`src/rtl/ws_pkg.sv`:
```
// Shared types and bit maps for the 6502 wait-state generator.
package ws_pkg;

    typedef enum logic [1:0] {
        S_IDLE    = 2'd0,
        S_WAIT    = 2'd1,
        S_RELEASE = 2'd2
    } state_t;

    typedef enum logic [1:0] {
        REG_NONE = 2'd0,
        REG_ROM  = 2'd1,
        REG_IO   = 2'd2,
        REG_RAM  = 2'd3
    } region_t;

    localparam int PHI2_BIT = 0;
    localparam int ROM_BIT  = 1;
    localparam int RAM_BIT  = 2;
    localparam int IO_BIT   = 3;

    localparam int CS_ROM = 0;
    localparam int CS_RAM = 1;
    localparam int CS_IO  = 2;

    localparam int ROM_W_LSB = 0;
    localparam int ROM_W_MSB = 2;
    localparam int IO_W_LSB  = 3;
    localparam int IO_W_MSB  = 5;
    localparam int RAM_W_LSB = 6;
    localparam int RAM_W_MSB = 7;

    localparam logic [7:0] UO_RESET = 8'h01;

    function automatic region_t pick_region(input logic [2:0] cs_n);
        region_t r;
        r = REG_NONE;
        if (!cs_n[CS_ROM])
            r = REG_ROM;
        else if (!cs_n[CS_IO])
            r = REG_IO;
        else if (!cs_n[CS_RAM])
            r = REG_RAM;
        return r;
    endfunction

endpackage

```
`src/rtl/tt_um_6502_wait_state_phi2_sync.sv`:
```
// Aligned synchroniser for PHI2 plus a bus vector, with PHI2 fall detect.
module phi2_sync #(
    parameter int STAGES = 2,
    parameter int W      = 3
) (
    input  logic         clk,
    input  logic         rst_n,
    input  logic         phi2,
    input  logic [W-1:0] bus_in,
    output logic [W-1:0] bus_out,
    output logic         cyc_end
);

    logic [W:0] chain [STAGES];
    logic       phi2_prev;

    always_ff @(posedge clk or negedge rst_n) begin
        if (!rst_n) begin
            for (int i = 0; i < STAGES; i++)
                chain[i] <= '1;
            phi2_prev <= 1'b1;
        end else begin
            chain[0] <= {bus_in, phi2};
            for (int i = 1; i < STAGES; i++)
                chain[i] <= chain[i-1];
            phi2_prev <= chain[STAGES-1][0];
        end
    end

    assign bus_out = chain[STAGES-1][W:1];
    assign cyc_end = phi2_prev & ~chain[STAGES-1][0];

endmodule

```
`src/rtl/tt_um_6502_wait_state.sv`:
```
// Drives 6502 RDY low for a programmable number of PHI2 cycles
// on slow regions, with a sticky conflict flag and stall counter.
module tt_um_6502_wait_state
    import ws_pkg::*;
#(
    parameter int SYNC_STAGES = 2,
    parameter int STALL_CNT_W = 5
) (
    input  logic [7:0] ui_in,
    output logic [7:0] uo_out,
    input  logic [7:0] uio_in,
    output logic [7:0] uio_out,
    output logic [7:0] uio_oe,
    input  logic       ena,
    input  logic       clk,
    input  logic       rst_n
);

    logic [2:0] cs_n_s;
    logic       cyc_end;

    phi2_sync #(
        .STAGES(SYNC_STAGES),
        .W     (3)
    ) u_sync (
        .clk    (clk),
        .rst_n  (rst_n),
        .phi2   (ui_in[PHI2_BIT]),
        .bus_in (ui_in[IO_BIT:ROM_BIT]),
        .bus_out(cs_n_s),
        .cyc_end(cyc_end)
    );

    state_t                 state;
    logic [2:0]             wcnt;
    logic [STALL_CNT_W-1:0] stall_cnt;
    logic                   rdy_q;
    logic                   busy_q;
    logic                   conf_q;

    region_t    region;
    logic [2:0] nwait;
    logic       multi;

    always_comb begin
        region = pick_region(cs_n_s);
        nwait  = 3'd0;
        unique case (region)
            REG_ROM: nwait = uio_in[ROM_W_MSB:ROM_W_LSB];
            REG_IO:  nwait = uio_in[IO_W_MSB:IO_W_LSB];
            REG_RAM: nwait = {1'b0, uio_in[RAM_W_MSB:RAM_W_LSB]};
            default: nwait = 3'd0;
        endcase
    end

    assign multi = (~cs_n_s[0] & ~cs_n_s[1])
                 | (~cs_n_s[0] & ~cs_n_s[2])
                 | (~cs_n_s[1] & ~cs_n_s[2]);

    always_ff @(posedge clk or negedge rst_n) begin
        if (!rst_n) begin
            state     <= S_IDLE;
            wcnt      <= 3'd0;
            stall_cnt <= '0;
            rdy_q     <= UO_RESET[0];
            busy_q    <= UO_RESET[1];
            conf_q    <= UO_RESET[2];
        end else if (cyc_end) begin
            if (multi)
                conf_q <= 1'b1;
            unique case (state)
                S_IDLE: begin
                    if (nwait != 3'd0) begin
                        wcnt   <= nwait;
                        rdy_q  <= 1'b0;
                        busy_q <= 1'b1;
                        state  <= S_WAIT;
                    end
                end
                S_WAIT: begin
                    wcnt <= wcnt - 3'd1;
                    if (stall_cnt != '1)
                        stall_cnt <= stall_cnt + STALL_CNT_W'(1);
                    if (wcnt == 3'd1) begin
                        rdy_q  <= 1'b1;
                        busy_q <= 1'b0;
                        state  <= S_RELEASE;
                    end
                end
                // CS is still asserted while the CPU finishes the access.
                S_RELEASE: state <= S_IDLE;
                default:   state <= S_IDLE;
            endcase
        end
    end

    assign uo_out  = {stall_cnt, conf_q, busy_q, rdy_q};
    assign uio_out = 8'h00;
    assign uio_oe  = 8'h00;

    logic unused;
    assign unused = &{ena, ui_in[7:4], 1'b0};

endmodule

```
`config.mk`:
```
export PLATFORM = asap7
export DESIGN_NAME = tt_um_6502_wait_state
export DESIGN_NICKNAME = d
export VERILOG_FILES = /design/src/rtl/ws_pkg.sv /design/src/rtl/tt_um_6502_wait_state_phi2_sync.sv /design/src/rtl/tt_um_6502_wait_state.sv
export SDC_FILE = /design/constraint.sdc
export NUM_CORES = 1
export LEC_CHECK = 0
export BUFFER_PORTS_ARGS = -buffer_cell BUFx2_ASAP7_75t_R
export CORE_ASPECT_RATIO = 1.25
export CORE_MARGIN = 2
export CORE_UTILIZATION = 55
export CORNER = TC
export CTS_CLUSTER_SIZE = 40
export DETAILED_ROUTE_END_ITERATION = 10
export GPL_TIMING_DRIVEN = 0
export PLACE_DENSITY = 0.85
export SYNTH_ARGS = -nofsm -noshare
export SYNTH_HDL_FRONTEND = slang
export SYNTH_SLANG_ARGS = --single-unit
```
`constraint.sdc`:
```
# times in ps, capacitances in fF
create_clock -name clk -period 390 [get_ports clk]
set_input_delay 39 -clock clk [delete_from_list [all_inputs] [get_ports clk]]
set_output_delay 39 -clock clk [all_outputs]
set_load 2 [all_outputs]
```
==> insert_results.sql, run 1 <==
INSERT INTO impl_metrics (metric_group, metric, value, unit) VALUES
('sta', 'rsz0062_at_grt', 'no', ''),
('die', 'floorplan.rows', '22', ''),
('sta', 'setup_ws', '143', 'ps'),
('clocking', 'clock-sinks', '22', ''),
('routing', 'remaining_drcs', '0', ''),
('global_routing', 'first_global_vias', '1164', ''),
('cells_and_area', 'area.sequential', '8.34', 'sq um'),
('worst_setup_path', 'worst_setup_path_startpoint', 'u_sync.bus_out[0]', ''),
('die', 'core-area', '29.2', 'sq um'),
('worst_setup_path', 'reg2reg_setup_slack', '143', 'ps'),
('run_status', 'result_of_the_run', 'completed', ''),
('global_routing', 'grt.total_usage', '0.0427', ''),
('sta', 'finalSetupViolCount', '0', ''),
('sta', 'final_hold_viol_count', '0', ''),
('cells_and_area', 'multiInputGateArea', '6.20', 'sq um'),
('clocking', 'clkSlewWorstSetupHoldPaths', '35', 'ps'),
('cells_and_area', 'filler_cell_count', '153', ''),
('cells_and_area', 'drive_above_1_share', '0.351', ''),
('place', 'portBuffers', '21', ''),
('routing', 'wl_per_cell', '1.35', 'um'),
('cells_and_area', 'antenna-diode-count', '0', ''),
('worst_setup_path', 'critical-path-slowest-cell', 'DFFASRHQNx1_ASAP7_75t_R', ''),
('worst_setup_path', 'cp_cell_sequence', 'BUFx6f -> AO21x1 -> AO21x2 -> AO221x1 -> AO21x1 -> OA211x2', ''),
('worst_hold_path', 'min_path_type', 'input port to register', ''),
('worst_setup_path', 'cp-start-kind', 'register', ''),
('routing', 'wl', '322', 'um'),
('worst_setup_path', 'crit_top_cell', 'AO21x1_ASAP7_75t_R', ''),
('power_and_ir_drop', 'swShare', '0.391', ''),
('clocking', 'clock_tree.htree_level_count', '1', ''),
('worst_setup_path', 'critPathKind', 'register to register', ''),
('sta', 'timing.clock.skew', '4.44', 'ps'),
('cells_and_area', 'num-nets-final', '215', ''),
('clocking', 'worstSkewPairLatency', '47', 'ps'),
('worst_setup_path', 'reg2regPathDepth', '6', ''),
('place', 'gp_congestion', '0.500', ''),
('place', 'place_hpwl', '268', 'um'),
('power_and_ir_drop', 'cellLeakagePower', '0.0147', 'uW'),
('worst_setup_path', 'critical_path.top_delay_family', 'compound AO/OA/AOI/OAI gates', ''),
('clocking', 'clock_tree_from_tritoncts', 'done', ''),
('worst_setup_path', 'regToRegEndpoint', 'busy_q', ''),
('clocking', 'max-clock-path-buffers', '2', ''),
('synthesis', 'dominantRegCellSynth', 'DFFASRHQNx1_ASAP7_75t_R', ''),
('routing', 'drt-initial-drc-count', '18', ''),
('synthesis', 'synth_cell_types', '27', ''),
('worst_setup_path', 'worstPathMaxFanout', '7', ''),
('synthesis', 'synth_largest_type_area_fraction', '0.483', ''),
('worst_setup_path', 'wp_data_arrival', '290', 'ps'),
('sta', 'setup-tns-final', '0', 'ps'),
('synthesis', 'avgSynthCellArea', '0.134', 'sq um'),
('job', 'maxCapViolations', '0', ''),
('global_routing', 'pin_count_of_the_biggest_net_entering_global_routing', '23', ''),
('worst_setup_path', 'crit_end', 'busy_q', ''),
('clocking', 'cts_buffers', '3', ''),
('synthesis', 'yosysWarningCount', '1', ''),
('sta', 'finalMaxSlewViolations', '0', ''),
('power_and_ir_drop', 'clock_power_share', '0.111', ''),
('power_and_ir_drop', 'total_power_divided_by_cell_area', '10700', 'nW/um^2'),
('clocking', 'cts_root_buf', 'BUFx2_ASAP7_75t_R', ''),
('synthesis', 'synth.yosys.seq_area_share', '0.483', ''),
('worst_hold_path', 'holdPathStages', '2', ''),
('synthesis', 'synth_cells', '129', ''),
('die', 'die_width', '9.01', 'um'),
('place', 'place_worst_setup_slack', '149', 'ps'),
('die', 'dieArea', '92.5', 'sq um'),
('die', 'die_y', '10.3', 'um'),
('synthesis', 'yosysTopAreaCell', 'DFFASRHQNx1_ASAP7_75t_R', ''),
('power_and_ir_drop', 'power_switching', '93.0', 'uW'),
('sta', 'max_slew.worst_pin.slew', '111', 'ps'),
('power_and_ir_drop', 'seq_power_share', '0.418', ''),
('die', 'start_util', '0.592', ''),
('power_and_ir_drop', 'internal_portion_of_total_power', '145', 'uW');
cell usage after synthesis (2+ instances only):
master                   count
DFFASRHQNx1_ASAP7_75t_R     22
NAND2x1_ASAP7_75t_R          7
AND4x1_ASAP7_75t_R           2
OR4x1_ASAP7_75t_R            2
NOR2x1_ASAP7_75t_R           4
INVx1_ASAP7_75t_R           21
OA21x2_ASAP7_75t_R           4
AND2x2_ASAP7_75t_R           7
AO21x1_ASAP7_75t_R          10
OAI21x1_ASAP7_75t_R          4
AO221x1_ASAP7_75t_R          4
BUFx2_ASAP7_75t_R           21
OR3x1_ASAP7_75t_R            7
layout by cell type (no fill, tap or decap), types with 7 or more instances in the layout:
master / count
BUFx2_ASAP7_75t_R: 50
DFFASRHQNx1_ASAP7_75t_R: 22
TIEHIx1_ASAP7_75t_R: 22
INVx1_ASAP7_75t_R: 21
TIELOx1_ASAP7_75t_R: 16
AO21x1_ASAP7_75t_R: 10
AND2x2_ASAP7_75t_R: 7
NAND2x1_ASAP7_75t_R: 7
OR3x1_ASAP7_75t_R: 7
how the worst min path moves through the flow:
| stage | startpoint | slack, ps | endpoint |
|---|---|---|---|
| 2_1_floorplan | rst_n | 12 | rdy_q |
| 3_3_place_gp | ui_in[3] | 44 | u_sync.chain[7] |
| 3_5_place_dp | ui_in[1] | 44 | u_sync.chain[5] |
| 4_1_cts | rst_n | 3 | conf_q |
| 5_1_grt | ui_in[0] | 0.7 | u_sync.chain[4] |
| 6_report | ui_in[0] | 3 | u_sync.chain[4] |
state kept, by name, summed over array words and instances (netlist names):
signal	count
conf_q	1
rdy_q	1
state	2
busy_q	1
u_sync.chain	5
stall_cnt	5
u_sync.phi2_prev	1
u_sync.bus_out	3
wcnt	3
timing repair:
| action | CTS | global route |
|---|---|---|
| setup endpoints to repair | 0 | 0 |
| hold buffers | 4 | 1 |
| hold endpoints to repair | 4 | 1 |
| setup buffers | 0 | 0 |
| gates resized for setup | 0 | 0 |
per-stage QoR:
| step | cells | power [uW] | cell area (sq um) | hold slack [ps] | util |
|---|---|---|---|---|---|
| floorplan | 165 | 190 | 18.9 | 12.3 | - |
| global placement | 230 | 211 | 21.7 | 44.5 | 0.742 |
| detailed placement | 230 | 213 | 21.7 | 44.5 | 0.742 |
| CTS | 237 | 239 | 22.2 | 2.85 | 0.760 |
| global route | 238 | 248 | 22.2 | 0.679 | 0.762 |
| finish | 238 | 238 | 22.2 | 3.34 | 0.762 |
cell type report:
class,instances,share of cell area
flip-flops and latches,22,0.375
multi-input cells,61,0.279
clock buffers,3,0.00983
plain buffers,22,0.0754
inverters,22,0.0439
tie cells,38,0.0747
repair buffers,26,0.0852
well taps,44,0.0577
power groups by stage:
stage,clock network (uW),registers [uW],logic (uW)
finish,26.3,99.6,112
global route,28.8,101,119
CTS,26.8,99.7,112
detailed placement,0,102,111
global placement,0,101,110
floorplan,0,99.4,90.5
per-layer routing:
layer	wire length, um	GRT usage
M2	88	0.0688
M3	178	0.0951
M4	31	0.0189
M5	23	0.0231
M6	0	0
M7	0	0
cells by family (layout without fill, tap and decap cells):
family,count (synthesis),after routing,synth area share
XOR/XNOR,1,1,0.00928
buffers and inverters,44,73,0.154
other,2,38,0.00506
AND/OR/NAND/NOR,31,31,0.161
AO/OA/AOI/OAI,28,28,0.181
flip-flops,22,22,0.483
adder cells (fa/ha/maj),1,1,0.00759
No activity file was read; power rests on OpenSTA's default activity.
==> run 2: changes to the inputs <==
--- a/config.mk
+++ b/config.mk
@@ -5,15 +5,16 @@
 export SDC_FILE = /design/constraint.sdc
 export NUM_CORES = 1
 export LEC_CHECK = 0
+export ABC_AREA = 1
 export BUFFER_PORTS_ARGS = -buffer_cell BUFx2_ASAP7_75t_R
 export CORE_ASPECT_RATIO = 1.25
 export CORE_MARGIN = 2
-export CORE_UTILIZATION = 55
+export CORE_UTILIZATION = 48
 export CORNER = TC
 export CTS_CLUSTER_SIZE = 40
 export DETAILED_ROUTE_END_ITERATION = 10
 export GPL_TIMING_DRIVEN = 0
-export PLACE_DENSITY = 0.85
+export PLACE_DENSITY = 0.78
 export SYNTH_ARGS = -nofsm -noshare
 export SYNTH_HDL_FRONTEND = slang
 export SYNTH_SLANG_ARGS = --single-unit
==> constraint.sdc (replaced) <==
# times in ps, capacitances in fF
create_clock -name clk -period 210 [get_ports clk]
set_input_delay 21 -clock clk [delete_from_list [all_inputs] [get_ports clk]]
set_output_delay 21 -clock clk [all_outputs]
set_load 2 [all_outputs]
==> insert_results.sql, run 2 <==
INSERT INTO impl_metrics (metric_group, metric, value, unit) VALUES
('clocking', 'worstSkewPairLatency', '48', 'ps'),
('synthesis', 'synth_cell_types', '27', ''),
('worst_setup_path', 'cp_data_required_time', '242', 'ps'),
('worst_setup_path', 'r2r-start', 'u_sync.bus_out[2]', ''),
('sta', 'layout_min_cycle_time', '253', 'ps'),
('worst_setup_path', 'wp_data_arrival', '285', 'ps'),
('routing', 'remaining_drcs', '0', ''),
('die', 'start_util', '0.497', ''),
('sta', 'final_hold_viol_count', '0', ''),
('worst_setup_path', 'worstPathMaxFanout', '5', ''),
('global_routing', 'gr-total-overflow', '0', ''),
('power_and_ir_drop', 'total_power', '574', 'uW'),
('global_routing', 'pin_count_of_the_biggest_net_entering_global_routing', '14', ''),
('die', 'floorplan.rows', '26', ''),
('power_and_ir_drop', 'clock_power_share', '0.096', ''),
('synthesis', 'synth_seq_cells', '22', ''),
('cells_and_area', 'num-nets-final', '260', ''),
('clocking', 'clock_tree.htree_level_count', '1', ''),
('routing', 'route.detailed.vias_per_inst', '4.74', ''),
('clocking', 'clock-sinks', '22', ''),
('routing', 'wl_per_cell', '1.32', 'um'),
('place', 'post-place-cells', '257', ''),
('global_routing', 'grt.total_usage', '0.0429', ''),
('sta', 'max_slew.worst_pin.slew', '67.1', 'ps'),
('die', 'die_y', '11.2', 'um'),
('power_and_ir_drop', 'seq_power_share', '0.311', ''),
('worst_hold_path', 'min_path_type', 'input port to async pin', ''),
('sta', 'finalMaxSlewViolations', '0', ''),
('routing', 'postRouteAntennaNets', '0', ''),
('cells_and_area', 'largest_registers', 'stall_cnt x5, u_sync.chain x5', ''),
('synthesis', 'dominantRegCellSynth', 'DFFASRHQNx1_ASAP7_75t_R', ''),
('clocking', 'cts_buffers', '3', ''),
('power_and_ir_drop', 'swShare', '0.415', ''),
('sta', 'setup_ws', '-43.0', 'ps'),
('die', 'die_width', '9.74', 'um'),
('clocking', 'cts_root_buf', 'BUFx2_ASAP7_75t_R', ''),
('synthesis', 'synth_largest_type_area_fraction', '0.421', ''),
('power_and_ir_drop', 'total_power_divided_by_cell_area', '20500', 'nW/um^2'),
('routing', 'drt-initial-drc-count', '12', ''),
('cells_and_area', 'final_core_utilization', '0.705', ''),
('sta', 'fin_crit_share', '1.20', ''),
('clocking', 'clkSlewWorstSetupHoldPaths', '38', 'ps'),
('synthesis', 'synth_commonest_cells', '24 x INVx1_ASAP7_75t_R, 22 x DFFASRHQNx1_ASAP7_75t_R, 19 x BUFx2_ASAP7_75t_R', ''),
('sta', 'setup-tns-final', '-305', 'ps'),
('routing', 'wl', '385', 'um'),
('sta', 'clock.fmax', '3.95', 'GHz'),
('die', 'core-area', '39.8', 'sq um'),
('synthesis', 'ys_async_sr_fraction', '1.00', ''),
('cells_and_area', 'final_common_cell', 'BUFx2_ASAP7_75t_R', ''),
('cells_and_area', 'most-common-layout-cells', '57 x BUFx2_ASAP7_75t_R, 22 x INVx1_ASAP7_75t_R, 22 x DFFASRHQNx1_ASAP7_75t_R, 22 x TIEHIx1_ASAP7_75t_R', ''),
('synthesis', 'synth_cells', '148', ''),
('synthesis', 'synth.most_common_cell', 'INVx1_ASAP7_75t_R', ''),
('die', 'design.portCount', '43', ''),
('synthesis', 'avgSynthCellArea', '0.134', 'sq um'),
('global_routing', 'first_global_vias', '1393', ''),
('synthesis', 'yosysWarningCount', '1', ''),
('synthesis', 'synth.yosys.seq_area_share', '0.421', ''),
('worst_setup_path', 'regToRegEndpoint', 'wcnt[0]', ''),
('place', 'gp_congestion', '0.508', ''),
('worst_setup_path', 'cp-end-kind', 'register', ''),
('die', 'dieArea', '109', 'sq um'),
('run_status', 'failing_checks', 'negative setup slack', ''),
('clocking', 'clock_tree_from_tritoncts', 'done', ''),
('power_and_ir_drop', 'power_switching', '238', 'uW'),
('routing', 'drtPass1Iterations', '3', ''),
('job', 'maxCapViolations', '0', ''),
('worst_setup_path', 'reg2regPathDepth', '9', ''),
('worst_setup_path', 'critPathKind', 'register to register', ''),
('power_and_ir_drop', 'p_comb_frac', '0.594', ''),
('cells_and_area', 'area_delta_synth_final', '41.8', '%'),
('run_status', 'result_of_the_run', 'finished, violations left', ''),
('synthesis', 'netlist_area', '19.8', 'sq um'),
('clocking', 'max-clock-path-buffers', '2', ''),
('synthesis', 'yosys-top-cells-area', 'DFFASRHQNx1_ASAP7_75t_R 42%, NAND2x1_ASAP7_75t_R 7.5%, BUFx2_ASAP7_75t_R 7.0%', ''),
('cells_and_area', 'final-instance-count-excl-fill', '292', ''),
('cells_and_area', 'antenna-diode-count', '0', ''),
('power_and_ir_drop', 'internal_portion_of_total_power', '336', 'uW'),
('synthesis', 'yosysTopAreaCell', 'DFFASRHQNx1_ASAP7_75t_R', ''),
('power_and_ir_drop', 'max-vdd-ir-drop', '8.53', 'mV'),
('cells_and_area', 'filler_cell_count', '229', ''),
('sta', 'rsz0062_at_grt', 'yes', ''),
('routing', 'via_count', '1384', ''),
('sta', 'worst_slew_margin_rel', '0.790', ''),
('worst_setup_path', 'reg2reg_setup_slack', '-43', 'ps'),
('global_routing', 'grt_pass1_wl', '625', 'um'),
('sta', 'timing.clock.skew', '4.42', 'ps'),
('power_and_ir_drop', 'cellLeakagePower', '0.0201', 'uW'),
('sta', 'finalSetupViolCount', '9', ''),
('place', 'portBuffers', '21', ''),
('place', 'place_hpwl', '283', 'um'),
('cells_and_area', 'drive_above_1_share', '0.442', ''),
('worst_setup_path', 'cp-start-kind', 'register', '');
## run 2: cell count changes in the layout (fill, tap and decap cells not counted), sizes merged, moves of 4 or more
| cell | before | now |
|---|---|---|
| AO21 | 11 | 6 |
| AO221 | 4 | 0 |
| BUF | 51 | 76 |
| INV | 22 | 30 |
| NAND2 | 7 | 20 |
| NAND3 | 0 | 8 |
| NOR2 | 4 | 11 |
| OR3 | 7 | 0 |
## run 2: what timing repair did
| item | CTS | global route |
|---|---|---|
| endpoints found under the hold margin | 26 | 0 |
| setup buffers | 14 | 2 |
| resized for setup | 4 | 5 |
| setup endpoints to repair | 10 | 10 |
| pin swaps | 9 | 4 |
| hold buffers | 15 | 0 |
## run 2: worst max-delay path by stage
stage	slack, ps	depth (start not counted)	to	start
after global placement	-71	8	wcnt[0]	u_sync.bus_out[2]
after global routing	-52	9	rdy_q	u_sync.bus_out[2]
final	-43	9	wcnt[0]	u_sync.bus_out[2]
after detailed placement	-71	8	wcnt[0]	u_sync.bus_out[2]
after floorplan	-53	8	wcnt[0]	u_sync.bus_out[2]
after CTS	-43	9	wcnt[0]	u_sync.bus_out[2]
## run 2: stage by stage
step,setup slack (ps),hold WS [ps],cell area (sq um)
3_3_place_gp,-70.8,26.4,24.7
2_1_floorplan,-53.4,-5.67,21.6
6_report,-43.0,7.86,28.1
3_5_place_dp,-71.4,26.5,24.7
4_1_cts,-43.5,7.20,27.7
5_1_grt,-52.4,7.94,28.1
## run 2: final cells by class
| class | count | area, sq um | share of cell area |
|---|---|---|---|
| tap | 52 | 1.52 | 0.0540 |
| clock buffer | 3 | 0.219 | 0.00779 |
| inverter | 29 | 1.44 | 0.0514 |
| multi-input combinational | 74 | 8.81 | 0.314 |
| sequential | 22 | 8.34 | 0.297 |
| clock inverter | 1 | 0.0729 | 0.00260 |
| timing repair buffer | 52 | 4.33 | 0.154 |
| buffer | 21 | 1.68 | 0.0597 |
| tie | 38 | 1.66 | 0.0592 |
## run 2: critical path, cell delays in order (launching register included)
cell	delay, ps
DFFASRHQNx1_ASAP7_75t_R	79
BUFx3_ASAP7_75t_R	31
NOR2x2_ASAP7_75t_R	14
NAND3x1_ASAP7_75t_R	12
NAND2x1_ASAP7_75t_R	16
NOR2x1_ASAP7_75t_R	14
AOI21x1_ASAP7_75t_R	16
BUFx6f_ASAP7_75t_R	24
NAND3x1_ASAP7_75t_R	14
NAND2x2_ASAP7_75t_R	14
## run 2: routing by layer
metal  vias up  wire length (um)  share of wire  GRT usage
M1         572                 -              -          -
M2         729               140           0.36     0.0819
M3          60               205           0.53     0.0971
M4          23                22          0.057     0.0141
M5           0                16          0.042     0.0124
M6           0                 0              0          0
M7           -                 0              0          0
## run 2: power by group through the flow
stage	combinational [uW]	clock (uW)	sequential [uW]
6_report	341	54.9	179
5_1_grt	357	58.7	180
4_1_cts	323	56.5	178
3_5_place_dp	281	0	184
3_3_place_gp	279	0	184
2_1_floorplan	237	0	181
## run 2: cell families after synthesis
group / Yosys count / synth area share
AO/OA/AOI/OAI: 19 / 0.102
XOR/XNOR: 3 / 0.0243
adder cells (fa/ha/maj): 1 / 0.00663
buffers and inverters: 50 / 0.153
flip-flops: 22 / 0.421
other: 2 / 0.00442
AND/OR/NAND/NOR: 51 / 0.288
==> run 3: changes to the inputs <==
==> constraint.sdc (replaced) <==
# times in ps, capacitances in fF
create_clock -name clk -period 210 [get_ports clk]
set_input_delay 52.5 -clock clk [delete_from_list [all_inputs] [get_ports clk]]
set_output_delay 52.5 -clock clk [all_outputs]
set_load 2 [all_outputs]
==> insert_results.sql, run 3 (same netlist as run 2, synthesis figures left out) <==
INSERT INTO impl_metrics (metric_group, metric, value, unit) VALUES
('run_status', 'result_of_the_run', 'finished, violations left', ''),
('run_status', 'failing_checks', 'negative setup slack', ''),
('cells_and_area', 'filler_cell_count', '236', ''),
('die', 'core-area', '39.8', 'sq um'),
('power_and_ir_drop', 'cellLeakagePower', '0.0200', 'uW'),
('sta', 'finalSetupViolCount', '12', ''),
('global_routing', 'global_route.usage.m2', '0.0797', ''),
('sta', 'max_slew.worst_pin.slew', '116', 'ps'),
('die', 'dieArea', '109', 'sq um'),
('cells_and_area', 'area_delta_synth_final', '39.5', '%'),
('sta', 'clock.fmax', '3.96', 'GHz'),
('worst_hold_path', 'min_path_type', 'input port to async pin', ''),
('die', 'start_util', '0.497', ''),
('sta', 'setup_ws', '-42.4', 'ps'),
('worst_setup_path', 'crit_end', 'wcnt[0]', ''),
('worst_setup_path', 'cp-start-kind', 'register', ''),
('cells_and_area', 'most-common-layout-cells', '37 x BUFx2_ASAP7_75t_R, 25 x BUFx3_ASAP7_75t_R, 22 x DFFASRHQNx1_ASAP7_75t_R, 22 x TIEHIx1_ASAP7_75t_R, 21 x INVx1_ASAP7_75t_R', ''),
('routing', 'drt-initial-drc-count', '6', ''),
('power_and_ir_drop', 'clock_power_share', '0.094', ''),
('global_routing', 'gr-total-overflow', '0', ''),
('cells_and_area', 'drive_above_1_share', '0.427', ''),
('sta', 'fin_crit_share', '1.20', ''),
('place', 'portBuffers', '21', ''),
('cells_and_area', 'multiInputGateArea', '8.81', 'sq um'),
('worst_setup_path', 'cp-end-kind', 'register', ''),
('place', 'place_worst_setup_slack', '-71.4', 'ps'),
('worst_setup_path', 'wp_data_arrival', '284', 'ps'),
('worst_setup_path', 'critPathKind', 'register to register', ''),
('power_and_ir_drop', 'seq_power_share', '0.309', ''),
('cells_and_area', 'final-instance-count-excl-fill', '284', ''),
('global_routing', 'first_global_vias', '1295', ''),
('routing', 'via_count', '1322', ''),
('power_and_ir_drop', 'max-vdd-ir-drop', '8.64', 'mV'),
('power_and_ir_drop', 'power_switching', '240', 'uW'),
('routing', 'postRouteAntennaNets', '0', ''),
('worst_setup_path', 'worst_setup_path_startpoint', 'u_sync.bus_out[2]', ''),
('global_routing', 'grt.total_usage', '0.0406', ''),
('routing', 'route.detailed.vias_per_inst', '4.65', ''),
('sta', 'setup-tns-final', '-317', 'ps'),
('die', 'floorplan.rows', '26', ''),
('global_routing', 'grt_most_used_layer', 'M3', ''),
('clocking', 'max-clock-path-buffers', '2', ''),
('place', 'post-place-cells', '257', ''),
('sta', 'timing.clock.skew', '4.62', 'ps'),
('routing', 'wl', '355', 'um'),
('clocking', 'worstSkewPairLatency', '48', 'ps'),
('place', 'placed_cell_area', '24.7', 'sq um'),
('power_and_ir_drop', 'internal_portion_of_total_power', '346', 'uW'),
('place', 'gp_congestion', '0.508', ''),
('global_routing', 'use_m3', '0.0879', ''),
('cells_and_area', 'area.sequential', '8.34', 'sq um'),
('clocking', 'cts_buffers', '3', ''),
('clocking', 'clkSlewWorstSetupHoldPaths', '38', 'ps'),
('global_routing', 'use_m4', '0.0152', ''),
('routing', 'remaining_drcs', '0', ''),
('clocking', 'clock_tree.htree_level_count', '1', ''),
('worst_setup_path', 'r2r-start', 'u_sync.bus_out[2]', ''),
('power_and_ir_drop', 'p_comb_frac', '0.598', ''),
('global_routing', 'grt_pass1_wl', '589', 'um'),
('worst_setup_path', 'reg2reg_setup_slack', '-42', 'ps'),
('die', 'design.portCount', '43', ''),
('power_and_ir_drop', 'swShare', '0.409', ''),
('cells_and_area', 'antenna-diode-count', '0', ''),
('worst_setup_path', 'reg2regPathDepth', '9', ''),
('sta', 'rsz0062_at_grt', 'yes', ''),
('routing', 'drtPass1Iterations', '3', ''),
('sta', 'layout_min_cycle_time', '252', 'ps'),
('cells_and_area', 'largest_registers', 'stall_cnt x5, u_sync.chain x5', ''),
('worst_setup_path', 'regToRegEndpoint', 'wcnt[0]', ''),
('sta', 'finalMaxSlewViolations', '0', ''),
('routing', 'wl_per_cell', '1.25', 'um'),
('power_and_ir_drop', 'total_power_divided_by_cell_area', '21200', 'nW/um^2'),
('cells_and_area', 'num-nets-final', '252', ''),
('cells_and_area', 'final_common_cell', 'BUFx2_ASAP7_75t_R', ''),
('clocking', 'cts_root_buf', 'BUFx2_ASAP7_75t_R', ''),
('worst_setup_path', 'cp_data_required_time', '242', 'ps'),
('clocking', 'clock-sinks', '22', ''),
('sta', 'worst_slew_margin_rel', '0.639', ''),
('global_routing', 'pin_count_of_the_biggest_net_entering_global_routing', '23', ''),
('die', 'die_y', '11.2', 'um'),
('worst_setup_path', 'worstPathMaxFanout', '7', ''),
('place', 'place_hpwl', '283', 'um'),
('job', 'maxCapViolations', '0', ''),
('cells_and_area', 'fin_area', '27.6', 'sq um'),
('sta', 'final_hold_viol_count', '0', ''),
('clocking', 'clock_tree_from_tritoncts', 'done', ''),
('die', 'die_width', '9.74', 'um');
-- run 3: cell types whose count changed in the layout (fill, tap and decap cells not counted) --
cell                previous run  this run
BUFx6f_ASAP7_75t_R             7         6
INVx1_ASAP7_75t_R             22        21
BUFx3_ASAP7_75t_R             12        25
INVx2_ASAP7_75t_R              5         6
BUFx2_ASAP7_75t_R             57        37
-- run 3: timing repair --
action / in CTS / in global routing
setup buffers: 19 / 3
hold buffers: 4 / 0
endpoints found under the hold margin: 4 / 0
pin swaps: 10 / 8
gates resized for setup: 13 / 1
endpoints found under the setup margin: 18 / 14
-- run 3: worst min path at each step --
stage	cells after the start	start	to	slack [ps]
4_1_cts	1	rst_n	state[1]	11
5_1_grt	1	rst_n	state[1]	10
3_3_place_gp	1	u_sync.chain[6]	u_sync.bus_out[1]	47
6_report	1	rst_n	state[1]	10
2_1_floorplan	0	rst_n	rdy_q	26
3_5_place_dp	1	u_sync.chain[4]	u_sync.chain[0]	47
-- run 3: power by group through the flow --
stage	sequential, uW	combinational (uW)	clock, uW
after floorplan	181	237	0
after global placement	184	279	0
after detailed placement	184	281	0
after CTS	180	335	56.5
after global routing	183	366	58.5
final	181	350	54.8
-- run 3: layout make-up --
type	count	area share
Timing Repair Buffer	47	0.148
Inverter	29	0.0528
Multi-Input combinational cell	74	0.319
Clock buffer	3	0.00792
Sequential cell	22	0.302
Tie cell	38	0.0602
Buffer	18	0.0528
Clock inverter	1	0.00264
Tap cell	52	0.0549
-- run 3: through the flow --
stage          hold slack [ps]  utilization  power, uW
5_1_grt                   9.83        0.694        608
6_report                  9.89        0.694        585
3_3_place_gp              46.8        0.619        463
3_5_place_dp              47.2        0.619        465
2_1_floorplan             25.8            -        418
4_1_cts                   11.1        0.686        572
-- run 3: worst max-delay path, cell delays in order (launching register included) --
cell and delay, ps:
DFFASRHQNx1_ASAP7_75t_R 77, BUFx3_ASAP7_75t_R 29, NOR2x2_ASAP7_75t_R 13, AND3x4_ASAP7_75t_R 28, NOR2x2_ASAP7_75t_R 14, INVx2_ASAP7_75t_R 9
OAI21x1_ASAP7_75t_R 14, BUFx6f_ASAP7_75t_R 23, OAI21x1_ASAP7_75t_R 15, NAND2x2_ASAP7_75t_R 13
-- run 3: metal layers --
layer | wire length, um | vias to the layer above | share of wire
M1 | - | 556 | -
M2 | 131 | 683 | 0.37
M3 | 184 | 60 | 0.52
M4 | 24 | 23 | 0.068
M5 | 16 | 0 | 0.045
M6 | 0 | 0 | 0
M7 | 0 | - | 0
